`src/rtl/sine_pkg.sv`:
```
// Shared types and constants for the quarter-sine colour layer sequencer.
package sine_pkg;

    typedef enum logic [1:0] {
        IDLE   = 2'd0,
        RUN    = 2'd1,
        PAUSED = 2'd2
    } sine_state_t;

    localparam int unsigned SINE_BAND_ROWS = 22;
    localparam logic [4:0]  SINE_Y_BLANK   = 5'd31;
    localparam logic [5:0]  RGB_BLACK      = 6'b000000;

endpackage

```
`src/rtl/sine_frame_seq.sv`:
```
// Frame-level sequencer: run/pause/idle FSM, scroll stepping and day/night toggling.
// Optional reverse scrolling is enabled with SINE_SCROLL_REVERSE_EN.
module sine_frame_seq
    import sine_pkg::*;
#(
    parameter int unsigned FRAMES_PER_STEP = 2,
    parameter int unsigned DAYNIGHT_PERIOD = 256
) (
    input  logic       clk,
    input  logic       rst_n,
    input  logic       ena,
    input  logic       pause,
    input  logic       frame_start,
`ifdef SINE_SCROLL_REVERSE_EN
    input  logic       scroll_dir,
`endif
    output logic       drawing,
    output logic [5:0] scroll_pos,
    output logic       daynight
);

    localparam logic [3:0] STEP_LAST  = 4'(FRAMES_PER_STEP - 1);
    localparam logic [9:0] FRAME_LAST = 10'(DAYNIGHT_PERIOD - 1);

    sine_state_t state, next_state;
    logic [3:0]  step_cnt;
    logic [9:0]  frame_cnt;
    logic        advance_c;
    logic        step_dec_c;

`ifdef SINE_SCROLL_REVERSE_EN
    assign step_dec_c = scroll_dir;
`else
    assign step_dec_c = 1'b0;
`endif

    // Counters advance on the pre-transition state, so a RUN->PAUSED edge still steps once.
    assign advance_c = ena && frame_start && (state == RUN);

    // Next-state: ena low drops to IDLE at once; everything else waits for a frame boundary.
    always_comb begin
        next_state = state;
        if (!ena) begin
            next_state = IDLE;
        end else if (frame_start) begin
            next_state = pause ? PAUSED : RUN;
        end
    end

    always_ff @(posedge clk or negedge rst_n) begin
        if (!rst_n) begin
            state   <= IDLE;
            drawing <= 1'b0;
        end else begin
            state   <= next_state;
            drawing <= (next_state != IDLE);
        end
    end

    always_ff @(posedge clk or negedge rst_n) begin
        if (!rst_n) begin
            step_cnt   <= 4'd0;
            frame_cnt  <= 10'd0;
            scroll_pos <= 6'd0;
            daynight   <= 1'b0;
        end else if (advance_c) begin
            if (step_cnt == STEP_LAST) begin
                step_cnt   <= 4'd0;
                scroll_pos <= step_dec_c ? scroll_pos - 6'd1 : scroll_pos + 6'd1;
            end else begin
                step_cnt <= step_cnt + 4'd1;
            end
            if (frame_cnt == FRAME_LAST) begin
                frame_cnt <= 10'd0;
                daynight  <= ~daynight;
            end else begin
                frame_cnt <= frame_cnt + 10'd1;
            end
        end
    end

endmodule

```
`src/rtl/sine_scroll_ctrl.sv`:
```
// Quarter-sine layer controller: pixel-to-cell mapping with scroll, plus a 2-stage colour pipeline.
// Optional scroll_dir port and reverse scrolling are enabled with SINE_SCROLL_REVERSE_EN.
module sine_scroll_ctrl
    import sine_pkg::*;
#(
    parameter int unsigned SCALE_SHIFT     = 3,
    parameter int unsigned Y_TOP           = 128,
    parameter int unsigned FRAMES_PER_STEP = 2,
    parameter int unsigned DAYNIGHT_PERIOD = 256
) (
    input  logic       clk,
    input  logic       rst_n,
    input  logic       ena,
    input  logic       pause,
    input  logic       frame_start,
`ifdef SINE_SCROLL_REVERSE_EN
    input  logic       scroll_dir,
`endif
    input  logic [9:0] hpos,
    input  logic [9:0] vpos,
    input  logic       display_on,
    input  logic [5:0] sine_rgb,
    output logic [5:0] sine_x,
    output logic [4:0] sine_y,
    output logic       daynight,
    output logic [5:0] rgb_out,
    output logic [5:0] scroll_pos
);

    localparam logic [9:0] Y_TOP_W    = 10'(Y_TOP);
    localparam logic [9:0] ROW_LAST_W = 10'(SINE_BAND_ROWS - 1);

    logic       drawing;
    logic       de1;
    logic [9:0] hcell_c;
    logic [9:0] row_c;
    logic       in_band_c;

    sine_frame_seq #(
        .FRAMES_PER_STEP (FRAMES_PER_STEP),
        .DAYNIGHT_PERIOD (DAYNIGHT_PERIOD)
    ) u_seq (
        .clk         (clk),
        .rst_n       (rst_n),
        .ena         (ena),
        .pause       (pause),
        .frame_start (frame_start),
`ifdef SINE_SCROLL_REVERSE_EN
        .scroll_dir  (scroll_dir),
`endif
        .drawing     (drawing),
        .scroll_pos  (scroll_pos),
        .daynight    (daynight)
    );

    // Row is computed in 10 bits; rows above the band wrap high and are caught by the vpos test.
    assign hcell_c   = hpos >> SCALE_SHIFT;
    assign row_c     = (vpos - Y_TOP_W) >> SCALE_SHIFT;
    assign in_band_c = (vpos >= Y_TOP_W) && (row_c <= ROW_LAST_W);

    // Stage 1: cell coordinates to the sine layer.
    always_ff @(posedge clk or negedge rst_n) begin
        if (!rst_n) begin
            sine_x <= 6'd0;
            sine_y <= SINE_Y_BLANK;
            de1    <= 1'b0;
        end else begin
            sine_x <= 6'(hcell_c) + scroll_pos;
            sine_y <= in_band_c ? 5'(row_c) : SINE_Y_BLANK;
            de1    <= display_on;
        end
    end

    // Stage 2: capture the layer colour, blanked outside active video or when idle.
    always_ff @(posedge clk or negedge rst_n) begin
        if (!rst_n) begin
            rgb_out <= RGB_BLACK;
        end else begin
            rgb_out <= (de1 && drawing) ? sine_rgb : RGB_BLACK;
        end
    end

endmodule

```
`config.mk`:
```
export PLATFORM = ihp-sg13g2
export DESIGN_NAME = sine_scroll_ctrl
export DESIGN_NICKNAME = d
export VERILOG_FILES = /design/src/rtl/sine_pkg.sv /design/src/rtl/sine_frame_seq.sv /design/src/rtl/sine_scroll_ctrl.sv
export SDC_FILE = /design/constraint.sdc
export NUM_CORES = 1
export LEC_CHECK = 0
export CORE_ASPECT_RATIO = 1.2
export CORE_MARGIN = 20
export CORE_UTILIZATION = 35
export CTS_BUF_LIST = sg13g2_buf_4 sg13g2_buf_8 sg13g2_buf_16
export CTS_CLUSTER_DIAMETER = 120
export CTS_CLUSTER_SIZE = 6
export DETAILED_ROUTE_END_ITERATION = 8
export DONT_BUFFER_PORTS = 1
export GPL_ROUTABILITY_DRIVEN = 0
export SYNTH_ARGS = -nofsm -noshare
export SYNTH_HDL_FRONTEND = slang
export SYNTH_SLANG_ARGS = --single-unit
```
`constraint.sdc`:
```
create_clock -name clk -period 2.7 [get_ports clk]
set_input_delay 0.54 -clock clk [delete_from_list [all_inputs] [get_ports clk]]
set_output_delay 0.54 -clock clk [all_outputs]
set_load 0.01 [all_outputs]
```
# After elaboration in Yosys (flattened, before gate mapping)
# Cells that the tools add are included.
[word_totals]
regBits = 42
inputBits = 32
out_inout_bits = 24
wordCells = 35
[classes]
addsub = 5
n_lt_le_gt_ge = 2
eq_ne = 3
n_mux = 7
bitwise_logic = 1
reduce_logical = 7
[op_table]
columns = ["operator", "n"]
rows = [
  ["$add 10x1->10 const B", 1],
  ["$eq 10x8->1 const B", 1],
  ["$ge 10x8->1 const B", 1],
  ["$mux 10", 1],
  ["$sub 10x8->10 const B", 1],
  ["$le 7x5->1 const B", 1],
  ["$add 6x1->6 const B", 1],
  ["$add 6x6->6", 1],
  ["$mux 2", 3],
  ["$mux 6", 1],
  ["$mux 5", 1],
  ["$add 4x1->4 const B", 1],
  ["$eq 4x1->1 const B", 1],
  ["$logic_and 1x1->1", 4],
  ["$mux 4", 1],
  ["$reduce_and 2->1", 2],
  ["$eq 2x1->1 const B", 1],
  ["$reduce_bool 2->1", 1],
  ["$not 1->1", 1],
]

# Longest topological paths before layout
# Gate-level depths: netlist of the first run.
[logic_depth]
word_depth = 4
depth_mapped = 6
depth_no_buf = 6

# Cells and area by module
# A second synthesis of the first run with hierarchy kept.
[unflattened]
cells_unflattened = 161
area_unflattened_um2 = 3296.7
[by_module_without_submodules]
columns = ["module", "instances", "cells_each", "area_each_um2"]
rows = [
  ["sine_frame_seq", 1, 91, 1903.3],
  ["sine_scroll_ctrl", 1, 70, 1393.4],
]

# Least setup slack after synthesis of the first run
# Ideal clock, no wire load.
[synth_timing]
kind = "input port to flip-flop"
startpoint = "input ena"
endpoint = "register u_seq.daynight"
setup_ns = 0.124
arrival_ns = 1.436
t_required_ns = 2.576
path_slack_ns = 1.140
cell_stages = 6
path_buffers = 0
path_cell_list = "nand2_2 nor4_2 and4_2 nand4_1 nor3_2 xor2_1"
[synth_between]
elab_chain_cells = 3
[synth_rtl]
columns = ["item", "line", "rtl"]
rows = [
  ["start: declaration", "sine_scroll_ctrl.sv:13", "input logic ena,"],
  ["$logic_and 1x1->1 (2 in series)", "sine_frame_seq.sv:38", "assign advance_c = ena && frame_start && (state == RUN);"],
  ["$reduce_and 2->1 (no source line)", "n/a", ""],
  ["end signal: assignment", "sine_frame_seq.sv:75", "daynight <= ~daynight;"],
  ["end: declaration", "sine_frame_seq.sv:19", "output logic daynight"],
]
# Every way passes these cells.
# A chain may end at the register's enable or synchronous reset.

# Worst setup path after layout of the first run
[layout_timing]
startpoint = "input ena"
endpoint = "register u_seq.frame_cnt[9]"
[layout_between]
elab_chain_cells = 2
[layout_rtl]
columns = ["item", "line", "rtl"]
rows = [
  ["$logic_and 1x1->1 (2 in series)", "sine_frame_seq.sv:38", ""],
  ["end signal: assignment", "sine_frame_seq.sv:77", "frame_cnt <= frame_cnt + 10'd1;"],
  ["end: declaration", "sine_frame_seq.sv:27", "logic [9:0] frame_cnt;"],
]
# Every way passes these cells.

==> results.toml, run 1 <==
[sta]
timing.slew.headroom_pct = 88.4
final-max-slew-violation-count = 0
finalCriticalPeriod_ns = 1.44
setup_tns_ns = 0
fmax_mhz = 694
tightest_slew_ns = 0.290
setup_viol = 0
hold_violations = 0
drv_fanout = 0
period_share_pct = 53.4
fin_hold_ws_ns = 0.286
fin_skew_ns = 0.00332
grt_setup_unrepaired = "false"

[pwr]
p_total_mw = 1.33
vdd_ir_drop_max_uv = 3980
power_density_mw_per_mm2 = 398
leakage_nw = 339

[finish]
ff_latch_area_sq_mm = 0.00206
area_growth_pct = 5.12
n_fill_cell = 524
nets = 193
final_common_cell = "dfrbpq_1"
final_cell_mix = "42 x dfrbpq_1, 19 x xnor2_1, 16 x inv_1"
drive_gt1_share_pct = 9.70
multiInputGateArea_sq_mm = 0.00107
finish.instance_area_sq_mm = 0.00335
diodes = 0

[logic_synthesis]
syn_area_per_cell_sq_um = 21.3
synth.distinct_cells = 24
ys_seq_elements = 42
syn_nets = 182
syn_area_sq_mm = 0.00319
ys_warn_count = 1
ys_seq_area_share_pct = 64.5
syn-instance-count = 150

[worst_setup_path]
crit_buf_inv = 0
critPathLaunchType = "input pin"
crit_fanout = 4
crit_family = "simple AND/OR/NAND/NOR gates"
slowest_stage = "and4_2"
arrival_ns = 1.54
critPathKind = "input pin to flop"
crit_chain = "nand2_2 -> nor4_2 -> and4_2 -> nand4_1 -> nor2_1 -> xor2_1"
setup.worst_path.end_class = "flop"
cp_slowest_stage_delay_ns = 0.26
worst-endpoint-required_ns = 2.80

[clock_network]
postCtsSetupBuffers = 0
clkTransAtPathRegs_ns = 0.04
cts_resized = 0
numCtsBuffers = 9
hold_buffers = 0
clockBufferDepth = 2
clock-root-buffer = "buf_4"
clk_latency_ns = 0.22
cts.sinks = 42
ctsHtreeMaxLevel = 3
cts_tree = "done"

[detailed_routing]
drt_pre_antenna_iters = 4
avgViaCountPerCell = 6.13
drtAntennaViolNets = 0
vias = 1011
drt-initial-drc-count = 57
wl_metal2_mm = 3.31
wl_per_cell_microns = 28.5
wl_mm = 4.71
route.metal3.wl_mm = 1.37
wl_metal4_microns = 29
drc = 0

[die]
nWellTaps = 0
core_sq_mm = 0.00854
num_rows = 26
die-area_sq_mm = 0.0184
ioPinCount = 56
initial_core_util_pct = 37.3
die_w_microns = 127
die_h_microns = 145

[grt]
antenna_found_initial = 0
grt_pass1_vias = 1083
grt_use_total_pct = 3.89
grt_pass1_wl_mm = 7.59
overflow = 0
grt_max_degree = 43

[hold_path]
hold_path.class = "flop to flop"

[placement]
dpl_cell_area_sq_mm = 0.00319
placement.io_buffers = 0
dp_hpwl_mm = 3.56

[flow_run]
cap_violations = 0

[status]
status = "complete, no violations"
-- metal layers --
metal   part of all wire, %  up-vias  GRT usage [%]
Metal5                    0        -              0
Metal4                 0.62        0              0
Metal3                   29       11           4.37
Metal2                   70      457           12.1
Metal1                    -      543              -
-- synth_stat cells --
master	count	area, sq um
dfrbpq_1	42	2060
xnor2_1	19	276
nand2_1	12	87.1
xor2_1	11	160
inv_1	10	54.4
nor2_1	10	72.6
and2_1	8	72.6
nand3_1	6	54.4
o21ai_1	6	54.4
nand4_1	3	32.7
nor2b_1	3	27.2
nor3_1	3	27.2
a21oi_1	2	18.1
a22oi_1	2	21.7
nand2b_1	2	18.1
nor3_2	2	32.7
or2_1	2	18.1
a21o_1	1	12.7
and4_1	1	14.5
and4_2	1	16.3
inv_2	1	7.26
mux2_2	1	20.0
nand2_2	1	10.9
nor4_2	1	21.8
-- cell type report --
type	instances	share of cell area [%]
clock buffer	9	3.90
multi-input combinational	97	31.9
clock inverter	6	0.975
inverter	11	1.84
sequential	42	61.4
-- flip-flops by register name (all words and copies together), names as in the netlist --
signal	cells
u_seq.step_cnt	4
u_seq.drawing	1
u_seq.frame_cnt	10
u_seq.state	2
sine_y	5
de1	1
u_seq.scroll_pos	6
sine_x	6
rgb_out	6
u_seq.daynight	1
-- power breakdown --
group          internal (mW)  switching (mW)
Sequential             0.946          0.0574
Clock                  0.129           0.135
Combinational         0.0393          0.0261
Total                   1.11           0.218
-- path summary, 6_finish.rpt --
| kind | slack (ns) | depth (start not counted) | startpoint | endpoint |
|---|---|---|---|---|
| setup / recovery | 1.26 | 6 | ena | u_seq.frame_cnt[9] |
| hold / removal | 0.29 | 1 | u_seq.frame_cnt[7] | u_seq.frame_cnt[7] |
| setup reg to reg | 1.38 | 6 | u_seq.frame_cnt[0] | u_seq.frame_cnt[9] |
| hold reg to reg | 0.29 | 1 | u_seq.frame_cnt[7] | u_seq.frame_cnt[7] |
| max in group asynchronous | 2.25 | 0 | rst_n | u_seq.scroll_pos[0] |
| min in group asynchronous | 0.41 | 0 | rst_n | u_seq.state[0] |
-- worst register-to-register path, stage delays in order (launching register included) --
cell,delay [ns]
dfrbpq_1,0.21
nand2_1,0.07
nor4_2,0.18
and4_2,0.26
nand4_1,0.24
nor2_1,0.12
xor2_1,0.12
-- stage by stage --
step / instances / util (%) / worst slack [ns]
global route: 165 / 39.2 / 1.18
floorplan: 150 / - / 1.14
CTS: 165 / 39.2 / 1.26
finish: 165 / 39.2 / 1.26
detailed placement: 150 / 37.3 / 1.03
global placement: 150 / 37.3 / 1.07
-- cell families (layout without fill, tap and decap cells) --
group	count (synthesis)	in the layout	synth area share [%]
AND/OR/NAND/NOR	55	55	15.9
flip-flops	42	42	64.5
XOR/XNOR	30	30	13.7
AO/OA/AOI/OAI	11	11	3.36
buffers and inverters	11	26	1.94
multiplexers	1	1	0.626
Power figures use the tool's default switching activity.
==> inputs of run 2 (changes only) <==
--- a/config.mk
+++ b/config.mk
@@ -5,6 +5,7 @@
 export SDC_FILE = /design/constraint.sdc
 export NUM_CORES = 1
 export LEC_CHECK = 0
+export ABC_AREA = 1
 export CORE_ASPECT_RATIO = 1.2
 export CORE_MARGIN = 20
 export CORE_UTILIZATION = 35
==> constraint.sdc (replaced) <==
create_clock -name clk -period 1.4 [get_ports clk]
set_input_delay 0.28 -clock clk [delete_from_list [all_inputs] [get_ports clk]]
set_output_delay 0.28 -clock clk [all_outputs]
set_load 0.01 [all_outputs]
==> run 2 against run 1 <==
Cell area decreased by 0.87%. Combinational power increased to 2.7 times the previous value. Via count decreased by 3.3%. Non-clock buffer count increased by 1. Sequential share of layout area increased by 0.54 points. Clock skew about the same. Die area decreased by 0.48%. Critical path type is now flop to flop. Critical endpoint is now u_seq.frame_cnt[5].
==> results.toml, run 2 <==
[clock_network]
numCtsBuffers = 9
cts_tree = "done"
clockBufferDepth = 2
clock-root-buffer = "buf_4"
cts_resized = 0
cts.sinks = 42
clkTransAtPathRegs_ns = 0.04
clk_latency_ns = 0.22
ctsHtreeMaxLevel = 3
hold_buffers = 0
postCtsSetupBuffers = 0

[die]
core_sq_mm = 0.00849
nWellTaps = 0
die-area_sq_mm = 0.0183
num_rows = 26
ioPinCount = 56
die_h_microns = 144
die_w_microns = 127
initial_core_util_pct = 37.3

[grt]
grt_pass1_vias = 1048
grt_max_degree = 43
overflow = 0
grt_pass1_wl_mm = 7.22
antenna_found_initial = 0
grt_use_total_pct = 3.76

[sta]
fin_skew_ns = 0.00346
worst_slack_ns = 0.226
tightest_slew_ns = 0.188
fmax_mhz = 852
timing.slew.headroom_pct = 92.5
period_share_pct = 83.8
finalCriticalPeriod_ns = 1.17
final-max-slew-violation-count = 0
setup_tns_ns = 0
hold_violations = 0
drv_fanout = 0
grt_setup_unrepaired = "false"
setup_viol = 0

[pwr]
power_density_mw_per_mm2 = 802
vdd_ir_drop_max_uv = 4840
leakage_nw = 336

[worst_setup_path]
crit_fanout = 6
arrival_ns = 1.28
setup.worst_path.end_class = "flop"
worst-endpoint-required_ns = 1.51
r2r_start = "u_seq.state[1]"
critPathLaunchType = "flop"
critPathKind = "flop to flop"
rrSetupSlack_ns = 0.23
reg2regPathDepth = 8
r2r_end = "u_seq.frame_cnt[5]"

[hold_path]
hold_end = "de1"
whs_path_depth = 0
hold_start = "display_on"
hold_path.class = "input pin to flop"

[detailed_routing]
drt-initial-drc-count = 23
vias = 978
drtAntennaViolNets = 0
wl_per_cell_microns = 25.9
wl_mm = 4.54
drt_pre_antenna_iters = 4
drc = 0
avgViaCountPerCell = 5.59

[logic_synthesis]
ys_seq_elements = 42
syn_nets = 192
syn_area_per_cell_sq_um = 19.8
synth_compound_area_share_pct = 3.44
synth_common_cells = "42 x dfrbpq_1, 20 x nand2_1, 17 x inv_1"
synthMuxAreaShare_pct = 0
synth_flop_cell = "dfrbpq_1"
synth_xor_area_share_pct = 10.1
yosys.area.top_type = "dfrbpq_1"
syn_area_sq_mm = 0.00317
post-synth-top-area-fraction_pct = 65.0
ys_seq_area_share_pct = 65.0
yosysMostFrequentCell = "dfrbpq_1"
yosys.area_share.simple_pct = 17.8
ys_warn_count = 1
synthTopCellsByArea = "dfrbpq_1 65%, xor2_1 5.5%, nand2_1 4.6%, xnor2_1 4.6%, nor2b_1 4.0%"
synth_comb_area_leader = "simple AND/OR/NAND/NOR gates"
syn-instance-count = 160
synth.distinct_cells = 22

[finish]
area_growth_pct = 4.93
drive_gt1_share_pct = 8.57
largest_reg_flops = 10
regMostFlops = "u_seq.frame_cnt"
diodes = 0
final_common_cell = "dfrbpq_1"
final_cell_mix = "42 x dfrbpq_1, 23 x inv_1, 20 x nand2_1"
nets = 203

[placement]
post-place-ws_ns = 0.113
placement.io_buffers = 0
dp_hpwl_mm = 3.51

[flow_run]
cap_violations = 0

[status]
status = "complete, no violations"
[run 2: changes by cell type after synthesis, moves of 2 or more]
cell      previous run  this run
and2_1               8         1
nor2b_1              3        14
nor2_2               0         2
inv_1               10        17
o21ai_1              6         3
a21oi_1              2         9
nand2_1             12        20
xnor2_1             19        10
nand2b_1             2         0
a22oi_1              2         0
[run 2: cells by family (layout without fill, tap and decap cells)]
| group | after synthesis | after routing |
|---|---|---|
| buf+inv | 19 | 34 |
| flops | 42 | 42 |
| simple gates | 65 | 65 |
| compound gates | 12 | 12 |
| xor+xnor | 22 | 22 |
[run 2: per-layer routing]
metal | vias up | GRT usage, % | wire length [microns]
Metal2 | 414 | 10.6 | 2820
Metal4 | 0 | 0 | 11
Metal5 | - | 0 | 0
Metal1 | 562 | - | -
Metal3 | 2 | 5.06 | 1710
[run 2: layout make-up]
| class | count | area [sq um] |
|---|---|---|
| timing repair buffer | 1 | 7.26 |
| inverter | 18 | 103 |
| multi-input combinational | 99 | 991 |
| fill | 531 | 5170 |
| clock inverter | 6 | 32.7 |
| clock buffer | 9 | 131 |
| sequential | 42 | 2060 |
[run 2: worst max-delay path by stage]
stage          cells past startpoint  slack (ns)      startpoint                   to
2_1_floorplan                      9        0.28             ena  u_seq.scroll_pos[5]
3_3_place_gp                       9        0.13             ena   u_seq.frame_cnt[5]
4_1_cts                            8        0.21  u_seq.state[1]   u_seq.frame_cnt[5]
5_1_grt                            8        0.08  u_seq.state[1]   u_seq.frame_cnt[5]
6_report                           8        0.23  u_seq.state[1]   u_seq.frame_cnt[5]
3_5_place_dp                       9        0.11             ena   u_seq.frame_cnt[5]
[run 2: power by group]
group	switching [mW]	internal (mW)
Combinational	0.0707	0.105
Sequential	0.110	1.87
Clock	0.262	0.249
[run 2: through the flow]
step | instances | hold WS (ns) | utilization (%) | power [mW] | instance area, sq um
CTS | 175 | 0.0702 | 39.1 | 2.70 | 3320
detailed placement | 160 | 0.272 | 37.2 | 2.18 | 3160
finish | 175 | 0.0825 | 39.1 | 2.66 | 3320
global route | 175 | 0.0512 | 39.1 | 2.77 | 3320
global placement | 160 | 0.272 | 37.2 | 2.17 | 3160
floorplan | 160 | 0.256 | - | 2.13 | 3170
[run 2: critical path, stage by stage, from the launching register on]
cell and delay, ns:
dfrbpq_1 0.19, nor2_2 0.06, nand3_1 0.10, buf_1 0.15, inv_1 0.11, nand2b_2 0.08, nor2b_1 0.13, nand3_1 0.14
xnor2_1 0.11
